`config.mk`:
```
export PLATFORM = ihp-sg13g2
export DESIGN_NAME = mem_datos_arb
export DESIGN_NICKNAME = d
export VERILOG_FILES = /design/src/rtl/mem_datos_arb.sv
export SDC_FILE = /design/constraint.sdc
export NUM_CORES = 1
export LEC_CHECK = 0
export ABC_CLOCK_PERIOD_IN_PS = 2600
export BUFFER_PORTS_ARGS = -buffer_cell sg13g2_buf_1
export CAP_MARGIN = 40
export CORE_MARGIN = 17
export CORE_UTILIZATION = 50
export CTS_BUF_LIST = sg13g2_buf_8
export DETAILED_ROUTE_END_ITERATION = 12
export HOLD_SLACK_MARGIN = 0.06
export MAX_ROUTING_LAYER = Metal4
export PLACE_DENSITY = 0.83
export SLEW_MARGIN = 10
export SYNTH_ARGS = -nofsm -noshare
export SYNTH_HDL_FRONTEND = slang
export SYNTH_SLANG_ARGS = --single-unit
```
`constraint.sdc`:
```
create_clock -name clk -period 2.6 [get_ports clk]
set_input_delay 0 -clock clk [delete_from_list [all_inputs] [get_ports clk]]
set_output_delay 0 -clock clk [all_outputs]
set_load 0.03 [all_outputs]
```
`src/rtl/mem_datos_arb.sv`:
```
`timescale 1ns/1ps
// mem_datos_arb
// Two-port round-robin arbiter and access sequencer that sits in front of the
// word-addressed data memory. Each granted access runs through
// IDLE -> SETUP -> STROBE -> DONE. The address and data are stable through
// SETUP. The single active-low strobe is asserted only during STROBE. The
// requesting port sees a one-cycle ack during DONE.
//
// Ports
//   clk, rst            clock (rising edge), asynchronous active-high reset
//   req0/we0/addr0/wdata0 -> ack0   port 0 (CPU load/store path)
//   req1/we1/addr1/wdata1 -> ack1   port 1 (debug/loader path)
//   rdata               registered read data, valid while ack0/ack1 is high
//   busy                high whenever the sequencer is not idle
//   Mem_rd, Mem_wr      active-low memory strobes (registered, never both low)
//   Dir_Mem             memory address, held from grant to the next grant
//   Dato_Mem_in         memory write data, held from grant to the next grant
//   Dato_Mem_out        memory read data
//   err                 (MEM_DATOS_ARB_RANGE_EN only) pulses with the ack of an
//                       access whose address lies outside BASE..BASE+DEPTH-1
//
// Build option
//   MEM_DATOS_ARB_RANGE_EN  enables the address range check and the err port.
//   When this option is enabled, an out-of-range access still takes the full
//   four cycles. Its strobes stay high. A read returns 32'hDEADBEEF.
module mem_datos_arb #(
  parameter int            AW    = 32,
  parameter int            DW    = 32,
  parameter logic [AW-1:0] BASE  = AW'(32'h10000000),
  parameter int            DEPTH = 4
) (
  input  logic          clk,
  input  logic          rst,
  input  logic          req0,
  input  logic          we0,
  input  logic [AW-1:0] addr0,
  input  logic [DW-1:0] wdata0,
  output logic          ack0,
  input  logic          req1,
  input  logic          we1,
  input  logic [AW-1:0] addr1,
  input  logic [DW-1:0] wdata1,
  output logic          ack1,
  output logic [DW-1:0] rdata,
  output logic          busy,
  output logic          Mem_rd,
  output logic          Mem_wr,
  output logic [AW-1:0] Dir_Mem,
  output logic [DW-1:0] Dato_Mem_in,
  input  logic [DW-1:0] Dato_Mem_out
`ifdef MEM_DATOS_ARB_RANGE_EN
  ,
  output logic          err
`endif
);

`ifdef MEM_DATOS_ARB_RANGE_EN
  localparam bit RANGE_EN = 1'b1;
`else
  localparam bit RANGE_EN = 1'b0;
`endif
  localparam logic [DW-1:0] BAD_DATA = DW'(32'hDEADBEEF);

  typedef enum logic [1:0] {IDLE, SETUP, STROBE, DONE} state_t;

  state_t        state, state_next;
  logic          last, port_q, we_q, oor_q;
  logic          grant_valid, grant_port, grant_we, grant_oor;
  logic [AW-1:0] grant_addr;
  logic [DW-1:0] grant_wdata;
  logic          rd_next, wr_next, ack0_next, ack1_next;

  // Arbitration. A lone request wins outright. On a tie, the port that did not
  // win the previous tie is chosen. "last" starts at 1, so port 0 takes the
  // first tie. The range check uses an unsigned offset from BASE. That way, a
  // single compare also catches addresses below BASE.
  always_comb begin
    grant_valid = req0 | req1;
    if (req0 && req1) grant_port = ~last;
    else              grant_port = req1;
    grant_we    = grant_port ? we1    : we0;
    grant_addr  = grant_port ? addr1  : addr0;
    grant_wdata = grant_port ? wdata1 : wdata0;
    grant_oor   = RANGE_EN && ((grant_addr - BASE) >= AW'(DEPTH));
  end

  // State register.
  always_ff @(posedge clk or posedge rst) begin
    if (rst) state <= IDLE;
    else     state <= state_next;
  end

  // Next state and next values of the registered pin outputs. The strobe for
  // STROBE is decided while in SETUP. The ack for DONE is decided while in
  // STROBE. As a result, every pin toggles straight from a flop, with no decode.
  always_comb begin
    state_next = state;
    rd_next    = 1'b1;
    wr_next    = 1'b1;
    ack0_next  = 1'b0;
    ack1_next  = 1'b0;
    case (state)
      IDLE: begin
        if (grant_valid) state_next = SETUP;
      end
      SETUP: begin
        state_next = STROBE;
        if (!oor_q) begin
          rd_next = we_q;
          wr_next = ~we_q;
        end
      end
      STROBE: begin
        state_next = DONE;
        ack0_next  = ~port_q;
        ack1_next  = port_q;
      end
      DONE: begin
        state_next = IDLE;
      end
      default: state_next = IDLE;
    endcase
  end

  // Pin registers. The asynchronous reset releases a strobe that is in flight
  // right away. It also kills any ack that is pending.
  always_ff @(posedge clk or posedge rst) begin
    if (rst) begin
      Mem_rd <= 1'b1;
      Mem_wr <= 1'b1;
      ack0   <= 1'b0;
      ack1   <= 1'b0;
    end else begin
      Mem_rd <= rd_next;
      Mem_wr <= wr_next;
      ack0   <= ack0_next;
      ack1   <= ack1_next;
    end
  end

  // Grant-time capture of the access, tie history, and read data return.
  // Dir_Mem/Dato_Mem_in keep their values from one grant until the next.
  always_ff @(posedge clk or posedge rst) begin
    if (rst) begin
      Dir_Mem     <= '0;
      Dato_Mem_in <= '0;
      rdata       <= '0;
      we_q        <= 1'b0;
      port_q      <= 1'b0;
      oor_q       <= 1'b0;
      last        <= 1'b1;
    end else begin
      if (state == IDLE && grant_valid) begin
        Dir_Mem     <= grant_addr;
        Dato_Mem_in <= grant_wdata;
        we_q        <= grant_we;
        port_q      <= grant_port;
        oor_q       <= grant_oor;
        if (req0 && req1) last <= grant_port;
      end
      if (state == STROBE && !we_q) rdata <= oor_q ? BAD_DATA : Dato_Mem_out;
    end
  end

  assign busy = (state != IDLE);

`ifdef MEM_DATOS_ARB_RANGE_EN
  // err is registered alongside ack, so the two pulse in the same cycle.
  always_ff @(posedge clk or posedge rst) begin
    if (rst) err <= 1'b0;
    else     err <= (state == STROBE) && oor_q;
  end
`endif

endmodule

```
==> summary.md, run 1 <==
| Metric | Value |
|---|---|
| Data arrival, critical path | around 1.5 ns |
| Depth of the most critical reg-to-reg path | 5 |
| CTS Root Cell | sg13g2_buf_8 |
| Routed length on Metal2 | 14400 um |
| Number of nets still failing antenna checks after routing | 0 |
| Max Slew Vio Count | 0 |
| Switching power of the nets | around 0.0024 W |
| Synthesized Nets | between 700 and 800 |
| Clock sinks | 105 |
| Io pins | 267 |
| Fraction of synthesized area in multiplexers | under 10% |
| Area share of and/or/nand/nor cells after synthesis | around 7.6% |
| Synth area leaders | sg13g2_dfrbpq_1, sg13g2_a221oi_1, sg13g2_a22oi_1 |
| Final hold violation count | 0 |
| Fraction of power consumed by combinational cells | about 37% |
| Result of the run | finished with violations |
| Number of well-tap cells placed | 0 |
| Switching power as a share of total power | between 30% and 40% |
| Share of layout cells above drive strength 1 | 2.77% |
| Layout Skew | 0.00467 ns |
| Minimum setup slack in the final design | between 1 and 1.5 ns |
| Core box area | around 0.019 mm^2 |
| Area growth syn-to-layout | 39.2% |
| Initial antenna violation count | 0 |
| Number of nets in the layout | between 1000 and 1500 |
| Place WS | about 1.3 ns |
| Clock network fraction of total power | between 10% and 20% |
| Setup CP Type | in2reg |
| Area fraction in compound gates after synthesis | between 20 and 25% |
| Initial DRT Pass Iterations | 4 |
| Starting Density | between 50% and 60% |
| CTS hold repair buffers | just under 100 |
| Kind of capture point of the worst setup path | flip-flop |
| Pin count of the biggest net entering global routing | 17 |
| CTS tree | built |
| Max-capacitance violation count | 0 |
| Chip height | between 150 and 200 um |
| Endpoint required time on the critical path | between 2 and 3 ns |
| Maximum frequency from static timing analysis | 0.699 GHz |
| Sequential-to-total area share from yosys stat | around 52% |
| Leakage Power | between 400 and 500 nW |
| Global-route wire length before repair | between 40000 and 50000 um |
| Metal3 Wirelength | 12500 um |
| Top cell type's share of synthesized area | slightly above 50% |
| R2R Path End | rdata[24] |
| Number of buffers inserted by post-CTS setup repair | 0 |
| Post-synth top cells | sg13g2_dfrbpq_1, sg13g2_inv_1 |
| Internal power | about 0.0046 W |
| Post-layout min period | around 1.4 ns |
| Mean Syn Cell Area | about 18 um^2 |
| Count of input and output buffers | 266 |
| Number of buffers added by the clock tree synthesis step | 17 |
| Cell Pwr Density | roughly 510 mW/mm^2 |
| Tightest slew margin relative to the limit | between 80 and 90% |
| Maximum vdd ir drop | between 5 and 6 mV |
| Startpoint of the tightest hold check path | wdata1[21] |
| Count of antenna diodes in the layout | 0 |
| Kind of path behind the tightest hold check | in2reg |
| Type of element launching the critical path | input port |
| Number of fillers in the final layout | between 700 and 800 |
| Clock insertion delay at the later pin of the skew report | approximately 0.23 ns |
| Worst reg-to-reg setup slack | ~1.3 ns |
| Half-perimeter wire length of the detailed placement result | approximately 21000 um |
| Gate count after technology mapping | 549 |
| Number of register bits inferred by synthesis | around 110 |
| DRC violations left | 0 |
| DRT Wirelength | just under 30000 um |
| H-tree depth reported by CTS | 4 |
| Number of violations reported at the end of detailed-routing iteration 0 | roughly 600 |
| Placement Rows | 36 |
| Detailed-route via count | slightly above 6000 |
| Via count of the first global-routing pass | between 6000 and 7000 |
| Most used flip-flop cell after synthesis | sg13g2_dfrbpq_1 |
| Floorplan die area | 0.0306 mm^2 |
| Clock tree buffer depth | 2 |
| Dominant combinational cell family by area after synthesis | compound AO/OA/AOI/OAI gates |
| Leftover overflow at the end of global routing | 0 |
| Count of instances resized after the clock tree is built | 0 |
| Setup repair after global routing missed its margin | false |
| Most used standard cell by instance count after synthesis | sg13g2_dfrbpq_1 |
| Setup-violating endpoint count in the final report | 0 |
| Part of the cycle the worst path needs | 55.0% |
| Fraction of synthesized cell area in xor and xnor cells | 0.146% |
| Worst hold path stage count | 4 |
| Synth warnings | 1 |
| Via density per instance | between 6 and 7 |
| Count of distinct cell types in the synthesized netlist | 24 |
| Relative contribution of sequential cells to total power | between 50 and 60% |
| Final estimated routing congestion in global placement | roughly 0.75 |
| Maximum fanout encountered on the critical timing path | 8 |
| Reg2reg start | state[0] |
| DIE WIDTH | approximately 170 um |
| Reg clk slew, reported paths | about 0.03 ns |
| GRT Resource Usage Total | 18.1% |
| Least-Margin Pin Slew | between 0.2 and 0.3 ns |
| Library cell occupying the most area in the post-synthesis netlist | sg13g2_dfrbpq_1 |
| Setup TNS | 0 ns |
| Number of max-fanout violations in the final report | 1 |
| Sink of the worst hold path | Dato_Mem_in[21] |
| Routed length on Metal4 | 2720 um |
| Failing checks | max-fanout violations |
| Synthesized cell area | 0.00992 mm^2 |
| Routed wirelength normalized by instance count | 30.5 um |
-- cell usage in the layout, fill, tap and decap left out --
master / netlist / final
sg13g2_nand2b_2: 1 / 1
sg13g2_nand2_2: 1 / 1
sg13g2_nand3_1: 2 / 2
sg13g2_nor2b_2: 1 / 1
sg13g2_a22oi_1: 65 / 65
sg13g2_mux2_2: 2 / 2
sg13g2_a221oi_1: 65 / 65
sg13g2_dfrbpq_1: 105 / 105
sg13g2_dlygate4sd3_1: 0 / 98
sg13g2_nor2_2: 2 / 2
sg13g2_nand2_1: 1 / 1
sg13g2_buf_1: 8 / 361
sg13g2_o21ai_1: 65 / 65
sg13g2_a21oi_1: 1 / 1
sg13g2_nand2b_1: 3 / 3
sg13g2_and2_1: 65 / 65
sg13g2_or2_1: 1 / 1
sg13g2_buf_2: 28 / 1
sg13g2_nor2_1: 6 / 6
sg13g2_mux2_1: 30 / 30
sg13g2_inv_1: 70 / 77
sg13g2_xnor2_1: 1 / 1
sg13g2_inv_2: 2 / 2
sg13g2_buf_8: 13 / 17
-- power groups by stage --
stage | clock, W | sequential (W) | combinational (W)
floorplan | 0 | 0.00418 | 0.00117
CTS | 0.000881 | 0.00354 | 0.00258
finish | 0.000870 | 0.00356 | 0.00261
global route | 0.000949 | 0.00361 | 0.00283
detailed placement | 0 | 0.00355 | 0.00248
global placement | 0 | 0.00353 | 0.00241
-- stage by stage --
step                hold slack, ns  total power (W)  util [%]  instances  instance area (um^2)
finish                      0.0916          0.00704      72.4        973                 13800
global route                0.0783          0.00739      72.4        973                 13800
CTS                         0.0739          0.00700      72.4        973                 13800
detailed placement           0.180          0.00603      61.7        851                 11800
global placement             0.175          0.00594      61.7        851                 11800
floorplan                    0.105          0.00535         -        549                  9920
-- area by class of cell --
class                   count  area, um^2  share of cell area (%)
clock inverters             7        38.1                   0.276
repair buffers            460        4230                    30.6
multi-input cells         312        3600                    26.1
clock buffers              17         401                    2.90
inverters                  72         396                    2.86
flip-flops and latches    105        5140                    37.2
-- state kept, by name, summed over array words and instances (netlist names) --
name	cells
Dato_Mem_in	32
Dir_Mem	32
rdata	32
state	2
Mem_rd	1
Mem_wr	1
ack0	1
ack1	1
last	1
port_q	1
we_q	1
-- cells by family after synthesis --
family / after synthesis
flops: 105
buf+inv: 132
mux: 32
simple gates: 83
compound gates: 196
xor+xnor: 1
-- layer usage --
metal | global-route usage, % | part of all wire [%]
Metal5 | - | 0
Metal4 | 1.71 | 9.2
Metal2 | 33.8 | 49
Metal3 | 18.6 | 42
-- worst max path at each step --
stage / from / cells past startpoint / slack [ns] / to
floorplan: rst / 1 / 0.59 / Dato_Mem_in[0]
global placement: req0 / 7 / 1.38 / Dato_Mem_in[28]
detailed placement: last / 6 / 1.30 / Dir_Mem[5]
CTS: req0 / 8 / 1.19 / Dir_Mem[3]
global route: req0 / 8 / 1.08 / Dir_Mem[3]
finish: req0 / 8 / 1.17 / Dir_Mem[5]
-- worst max-delay path: stages --
cell and delay [ns]:
sg13g2_dlygate4sd3_1 0.36, sg13g2_buf_1 0.13, sg13g2_nor2b_2 0.25, sg13g2_buf_1 0.21
sg13g2_buf_1 0.17, sg13g2_buf_1 0.19, sg13g2_o21ai_1 0.10, sg13g2_a22oi_1 0.10
(Power assumes the default switching activity.)
==> run 2, diff against run 1 <==
- ABC_AREA: not set -> 1
- ABC_CLOCK_PERIOD_IN_PS: 2600 -> 1500
- PLACE_DENSITY: 0.83 -> 0.84
- clock period: 2.6 -> 1.5 ns (I/O delays scaled with it)
==> run 2 against run 1 <==
Compared with the run above: critical path depth stayed put; clock-buffer cell count unchanged; via count is 4.3% higher; the run still ends with max-fanout violations unresolved; synthesized cell count rose by 32%; final cell count rose by 24%; clock skew down 0.0016 ns; power is 76% higher; sequential cell count did not move; critical path type is now reg2reg; largest cell class unchanged.
==> summary.md, run 2 <==
| Metric | Value |
|---|---|
| Crit path largest cell delay | 0.39 ns (+0.03 ns) |
| Maximum vdd ir drop | 16.7 mV (+230%) |
| Area growth syn-to-layout | 48.8% |
| H-tree depth reported by CTS | 4 (unchanged) |
| Number of max-fanout violations in the final report | 1 (unchanged) |
| DRC violations left | 0 (unchanged) |
| Part of the cycle the worst path needs | between 90% and 100% |
| Number of register bits inferred by synthesis | 105 (unchanged) |
| Number of nets in the layout | 1365 (+20%) |
| Leakage Power | 393 nW (-12%) |
| Number of buffers inserted by post-CTS setup repair | 0 (unchanged) |
| Half-perimeter wire length of the detailed placement result | 19800 um (-6.7%) |
| Final estimated routing congestion in global placement | 0.750 (-0.44%) |
| Footprint of the multi-input gates | 0.00328 mm^2 (-9.0%) |
| Critical path buffers and inverters | 4 (-1) |
| Biggest regs | Dato_Mem_in x32, Dir_Mem x32, rdata x32 |
| Most common cell after layout, fill and taps aside | sg13g2_buf_1 |
| Number of buffers added by the clock tree synthesis step | 17 (unchanged) |
| Setup CP Type | reg2reg |
| CTS tree | built |
| Initial DRT Pass Iterations | 4 (unchanged) |
| Synthesized Nets | 892 (+25%) |
| Tightest slew margin relative to the limit | 89.3% (-0.20 points) |
| Worst hold path stage count | 5 (+1) |
| Share of layout cells above drive strength 1 | 3.57% (+0.80 points) |
| Post-synth top cells | sg13g2_nand2_1, sg13g2_inv_1, sg13g2_nand3_1 |
| Top cell type's share of synthesized area | 52.0% (+0.10 points) |
| Result of the run | finished with violations |
| DRT Wirelength | 29200 um (-1.4%) |
| Initial antenna violation count | 0 (unchanged) |
| Reg clk slew, reported paths | 0.03 ns (about the same) |
| Depth of the critical timing path with buffers and inverters included | 8 (unchanged) |
| Synth area leaders | sg13g2_dfrbpq_1, sg13g2_nand2_1, sg13g2_nand3_1 |
| Number of nets still failing antenna checks after routing | 0 (unchanged) |
| Detailed-route via count | 6427 (+4.3%) |
| Synth warnings | 1 (unchanged) |
| Sequential-to-total area share from yosys stat | 52.0% (+0.10 points) |
| Core box area | 0.0191 mm^2 (unchanged) |
| Clock insertion delay at the later pin of the skew report | 0.23 ns (about the same) |
| Place WS | 0.343 ns (-0.958 ns) |
| Via count of the first global-routing pass | 6170 (+1.1%) |
| Cell breakdown of the critical path | nor2_2 > inv_1 > nor2_2 > buf_4 > buf_2 > nand3_1 > dlygate4sd3_1 > nand2_1 |
| Io pins | 267 (unchanged) |
| Kind of path behind the tightest hold check | in2reg |
| Gate count after technology mapping | 726 (+32%) |
| Layout Skew | 0.00308 ns (-0.00159 ns) |
| Final hold violation count | 0 (unchanged) |
| Pin count of the biggest net entering global routing | 17 (unchanged) |
| Storage element area | 0.00514 mm^2 (unchanged) |
| Count of input and output buffers | 266 (unchanged) |
| Most used flip-flop cell after synthesis | sg13g2_dfrbpq_1 |
| Library cell occupying the most area in the post-synthesis netlist | sg13g2_dfrbpq_1 |
| Maximum frequency from static timing analysis | between 0.7 and 0.8 GHz |
| Synthesized cell area | 0.00990 mm^2 (-0.22%) |
| Placement Rows | 36 (unchanged) |
| Cell Pwr Density | 841 mW/mm^2 (+65%) |
| Failing checks | max-fanout violations |
| Starting Density | 51.9% (-0.11 points) |
| Setup-violating endpoint count in the final report | 0 (unchanged) |
| Setup repair after global routing missed its margin | true |
| Maximum fanout encountered on the critical timing path | 8 (unchanged) |
| Number of fillers in the final layout | 789 (-0.38%) |
| Depth of the most critical reg-to-reg path | 8 (+3) |
| Dpl cell area | 0.0120 mm^2 (+1.8%) |
| Kind of capture point of the worst setup path | flip-flop |
| Share of the core filled with cells in the final layout | 77.2% (+4.8 points) |
| Cell seen most often among critical-path stages | sg13g2_nor2_2 |
| Type of element launching the critical path | flip-flop |
| Post-layout min period | around 1.4 ns |
| Number of violations reported at the end of detailed-routing iteration 0 | 479 (-18%) |
| Global-route wire length before repair | 43900 um (-2.9%) |
| Minimum setup slack in the final design | 0.114 ns (-1.06 ns) |
| Cell type of the slowest stage on the worst timing path | sg13g2_dlygate4sd3_1 |
| Max Slew Vio Count | 0 (unchanged) |
| Data arrival, critical path | 1.50 ns (-0.02 ns) |
| Endpoint required time on the critical path | 1.61 ns (-1.08 ns) |
| CTS Root Cell | sg13g2_buf_8 |
| Commonest cells after routing, fill and taps aside | sg13g2_buf_1, sg13g2_nand2_1, sg13g2_inv_1 |
| Max-capacitance violation count | 0 (unchanged) |
| Clock sinks | 105 (unchanged) |
| Mean Syn Cell Area | 13.6 um^2 (-25%) |
| Area of all placed cells without fillers | 0.0147 mm^2 (+6.7%) |
| Routed wirelength normalized by instance count | 24.3 um (-20%) |
| Count of distinct cell types in the synthesized netlist | 16 (-33%) |
| Count of antenna diodes in the layout | 0 (unchanged) |
| Floorplan die area | 0.0305 mm^2 (-0.18%) |
| Number of well-tap cells placed | 0 (unchanged) |
| Leftover overflow at the end of global routing | 0 (unchanged) |
| Kind of cell with the highest combined delay on the critical path | buffers and inverters |
| DIE WIDTH | 175 um (about the same) |
| Via density per instance | 5.34 (-16%) |
| Most used standard cell by instance count after synthesis | sg13g2_nand2_1 |
| GRT Resource Usage Total | 17.6% (-0.47 points) |
| Clock tree buffer depth | 2 (unchanged) |
| Chip height | 175 um (about the same) |
| Least-Margin Pin Slew | 0.268 ns (+0.00509 ns) |
## run 2: changes by cell type after synthesis, moves of 8 or more
cell and delta:
sg13g2_a221oi_1 -65, sg13g2_a22oi_1 -65, sg13g2_and2_1 -65, sg13g2_buf_4 -8
sg13g2_inv_1 +100, sg13g2_mux2_1 -30, sg13g2_nand2_1 +230, sg13g2_nand3_1 +129
sg13g2_o21ai_1 -32
## run 2: cell families (layout without fill, tap and decap cells)
logic type	after synthesis	in the layout	share of synthesized area (%)
AOI/OAI and AO/OA	34	34	3.12
xor gates and xnor gates	1	1	0.147
buffers and inverters	214	692	14.9
DFF	105	105	52.0
and+or+nand+nor	372	372	29.9
## run 2: through the flow
step	setup TNS [ns]	total power (W)	hold slack (ns)	std cells
final	0	0.0124	0.0694	1204
after global routing	-0.0000445	0.0130	0.0726	1204
after CTS	0	0.0123	0.0611	1204
after detailed placement	0	0.0103	0.172	1041
after global placement	0	0.0102	0.169	1041
after floorplan	0	0.00905	0.110	726
## run 2: per-layer routing
layer / vias up / track usage [%] / wire length (um)
Metal2: 2902 / 35.3 / 16100
Metal3: 322 / 16.5 / 10900
Metal1: 3203 / - / -
Metal4: 0 / 1.35 / 2230
Metal5: - / - / 0
## run 2: what timing repair did
item	in CTS	in global routing
endpoints found under the setup margin	0	23
gates resized for setup	0	18
hold endpoints to repair	102	0
hold buffers	139	0
## run 2: cell type report
type | count | share of cell area, %
inverters | 171 | 6.34
repair buffers | 497 | 33.5
clock inverters | 7 | 0.259
clock buffers | 17 | 2.72
flip-flops and latches | 105 | 34.9
multi-input cells | 407 | 22.3
## run 2: worst register-to-register path, stage delays in order, from the launching register on
cell                  delay, ns
sg13g2_dfrbpq_1            0.20
sg13g2_nor2_2              0.08
sg13g2_inv_1               0.05
sg13g2_nor2_2              0.12
sg13g2_buf_4               0.16
sg13g2_buf_2               0.13
sg13g2_nand3_1             0.09
sg13g2_dlygate4sd3_1       0.39
sg13g2_nand2_1             0.04
## run 2: power by group
part           internal [W]  switching (W)  total (W)
registers           0.00571       0.000452    0.00616
logic               0.00167        0.00303    0.00471
clock network      0.000841       0.000685    0.00153
## run 2: path summary, 6_finish.rpt
| path | endpoint | slack, ns | start |
|---|---|---|---|
| hold / removal | Dato_Mem_in[6] | 0.07 | wdata1[6] |
| min in group asynchronous | Dato_Mem_in[26] | 0.41 | rst |
| hold reg to reg | ack0 | 0.28 | port_q |
| setup reg to reg | Dato_Mem_in[13] | 0.11 | state[0] |
| setup / recovery | Dato_Mem_in[13] | 0.11 | state[0] |
| max in group asynchronous | rdata[28] | 0.52 | rst |
==> run 3, diff against run 2 <==
- RECOVER_POWER: not set -> 100
==> run 3 against run 2 <==
Compared with the run above: the flow still finishes with violations (max-fanout violations); sequential cell count stayed put; sequential power about the same; worst setup slack lost 0.0012 ns; sequential share of layout area hardly changed; critical path depth is the same; wire length about the same; hold slack about the same; clock skew about the same; via count is 0.23% higher; clock-buffer cell count unchanged; fmax about the same.
==> summary.md, run 3 (synthesized netlist as in run 2, its figures left out) <==
| Metric | Value |
|---|---|
| Result of the run | finished with violations |
| Failing checks | max-fanout violations |
| Half-perimeter wire length of the detailed placement result | 19800 um (unchanged) |
| Max Slew Vio Count | 0 (unchanged) |
| Reg clk slew, reported paths | 0.03 ns (about the same) |
| Kind of capture point of the worst setup path | flip-flop |
| DRC violations left | 0 (unchanged) |
| Final hold violation count | 0 (unchanged) |
| Number of nets in the layout | 1365 (unchanged) |
| Setup CP Type | reg2reg |
| CTS tree | built |
| Chip height | 175 um (unchanged) |
| Via count of the first global-routing pass | 6170 (unchanged) |
| Setup repair after global routing missed its margin | true |
| Count of input and output buffers | 266 (unchanged) |
| Type of element launching the critical path | flip-flop |
| Area of all placed cells without fillers | 0.0147 mm^2 (about the same) |
| Overall power of the completed layout | 0.0124 W (about the same) |
| Count of antenna diodes in the layout | 0 (unchanged) |
| Tightest slew margin relative to the limit | 89.5% (+0.20 points) |
| Internal power | 0.00821 W (about the same) |
| Starting Density | 51.9% (unchanged) |
| Dpl cell area | 0.0120 mm^2 (unchanged) |
| Minimum setup slack in the final design | 0.113 ns (-0.00117 ns) |
| Maximum vdd ir drop | 16.7 mV (about the same) |
| Floorplan die area | 0.0305 mm^2 (unchanged) |
| Detailed-route via count | 6442 (+0.23%) |
| Global-route wire length before repair | 43900 um (unchanged) |
| H-tree depth reported by CTS | 4 (unchanged) |
| Relative contribution of sequential cells to total power | 49.7% (about the same) |
| Via density per instance | 5.35 (+0.23%) |
| Maximum frequency from static timing analysis | 0.721 GHz (about the same) |
| Clock insertion delay at the later pin of the skew report | 0.23 ns (about the same) |
| Initial DRT Pass Iterations | 5 (+1) |
| Critical path buffers and inverters | 4 (unchanged) |
| Least-Margin Pin Slew | 0.263 ns (-0.00508 ns) |
| Switching power as a share of total power | 33.7% (about the same) |
| Cell Pwr Density | 841 mW/mm^2 (about the same) |
| Cell type of the slowest stage on the worst timing path | sg13g2_dlygate4sd3_1 |
| Cell breakdown of the critical path | nor2_2 > inv_1 > nor2_2 > buf_4 > buf_2 > nand3_1 > dlygate4sd3_1 > nand2_1 |
| Final estimated routing congestion in global placement | 0.750 (unchanged) |
| Leakage Power | 394 nW (about the same) |
| Fraction of power consumed by combinational cells | 38.0% (about the same) |
| Part of the cycle the worst path needs | 92.5% (about the same) |
| Core box area | 0.0191 mm^2 (unchanged) |
| Number of well-tap cells placed | 0 (unchanged) |
| Cell count after placement | 1041 (unchanged) |
| GRT Resource Usage Total | 17.6% (unchanged) |
| Layout Skew | 0.00307 ns (-0.00000795 ns) |
| Crit path largest cell delay | 0.39 ns (about the same) |
| Routed wirelength normalized by instance count | 24.3 um (about the same) |
| DIE WIDTH | 175 um (unchanged) |
| Pin count of the biggest net entering global routing | 17 (unchanged) |
| CTS Root Cell | sg13g2_buf_8 |
| Number of max-fanout violations in the final report | 1 (unchanged) |
| Maximum fanout encountered on the critical timing path | 8 (unchanged) |
| Io pins | 267 (unchanged) |
| Final cell count without fillers | 1204 (unchanged) |
| Switching power of the nets | 0.00417 W (about the same) |
| Data arrival, critical path | 1.50 ns (about the same) |
| Clock sinks | 105 (unchanged) |
| Commonest cells after routing, fill and taps aside | sg13g2_buf_1, sg13g2_nand2_1, sg13g2_inv_1 |
| Endpoint required time on the critical path | 1.61 ns (about the same) |
| Number of buffers added by the clock tree synthesis step | 17 (unchanged) |
| Place WS | 0.343 ns (unchanged) |
| Most common cell after layout, fill and taps aside | sg13g2_buf_1 |
| Max-capacitance violation count | 0 (unchanged) |
| Area growth syn-to-layout | 48.7% (about the same) |
| Post-layout min period | 1.39 ns (+0.00117 ns) |
| Share of layout cells above drive strength 1 | 3.41% (-0.17 points) |
| DRT Wirelength | 29200 um (about the same) |
| Kind of cell with the highest combined delay on the critical path | buffers and inverters |
| Clock network fraction of total power | 12.3% (about the same) |
| Clock tree buffer depth | 2 (unchanged) |
| Kind of path behind the tightest hold check | in2reg |
| Biggest regs | Dato_Mem_in x32, Dir_Mem x32, rdata x32 |
| Placement Rows | 36 (unchanged) |
| Cell seen most often among critical-path stages | sg13g2_nor2_2 |
| Number of violations reported at the end of detailed-routing iteration 0 | 479 (unchanged) |
| Setup-violating endpoint count in the final report | 0 (unchanged) |
| Number of nets still failing antenna checks after routing | 0 (unchanged) |
| Initial antenna violation count | 0 (unchanged) |
| Leftover overflow at the end of global routing | 0 (unchanged) |
[run 3: timing repair]
action	CTS	global route
setup endpoints to repair	0	23
hold buffers	139	0
hold endpoints to repair	102	0
gates resized for setup	0	18
setup buffers	0	0
[run 3: worst paths after layout]
path                            slack [ns]  depth (start not counted)      start              end
worst max register to register        0.11                          8   state[0]  Dato_Mem_in[13]
max in group asynchronous             0.45                          5        rst        rdata[28]
min in group asynchronous             0.48                          3        rst  Dato_Mem_in[26]
worst min-delay path                  0.07                          5  wdata1[6]   Dato_Mem_in[6]
worst max-delay path                  0.11                          8   state[0]  Dato_Mem_in[13]
worst min register to register        0.28                          1     port_q             ack0
[run 3: worst min-delay path, cell delays in order]
cell            delay (ns)
sg13g2_buf_1          0.05
sg13g2_inv_1          0.03
sg13g2_nand3_1        0.08
sg13g2_nand3_1        0.05
sg13g2_nand2_1        0.04
[run 3: through the flow]
step                setup TNS [ns]  hold WS [ns]  utilization (%)
finish                           0        0.0694             77.2
global route            -0.0000445        0.0726             77.2
CTS                              0        0.0611             77.0
detailed placement               0         0.172             62.8
global placement                 0         0.169             62.8
floorplan                        0         0.110                -
[run 3: per-layer routing]
| layer | track usage, % | share of wire (%) | wire, um |
|---|---|---|---|
| Metal2 | 35.3 | 55 | 16100 |
| Metal3 | 16.5 | 37 | 10900 |
| Metal4 | 1.35 | 7.8 | 2270 |
| Metal5 | - | 0 | 0 |
[run 3: final cells by class]
| cell class | count | area (um^2) |
|---|---|---|
| Clock buffer | 17 | 401 |
| Sequential cell | 105 | 5140 |
| Timing Repair Buffer | 497 | 4930 |
| Inverter | 171 | 933 |
| Fill cell | 791 | 4350 |
| Clock inverter | 7 | 38.1 |
| Multi-Input combinational cell | 407 | 3280 |
[run 3: power groups by stage]
stage	clock [W]	combinational, W	sequential [W]
after floorplan	0	0.00179	0.00726
after global placement	0	0.00407	0.00614
after detailed placement	0	0.00415	0.00618
after CTS	0.00154	0.00459	0.00615
after global routing	0.00164	0.00511	0.00626
final	0.00153	0.00470	0.00616
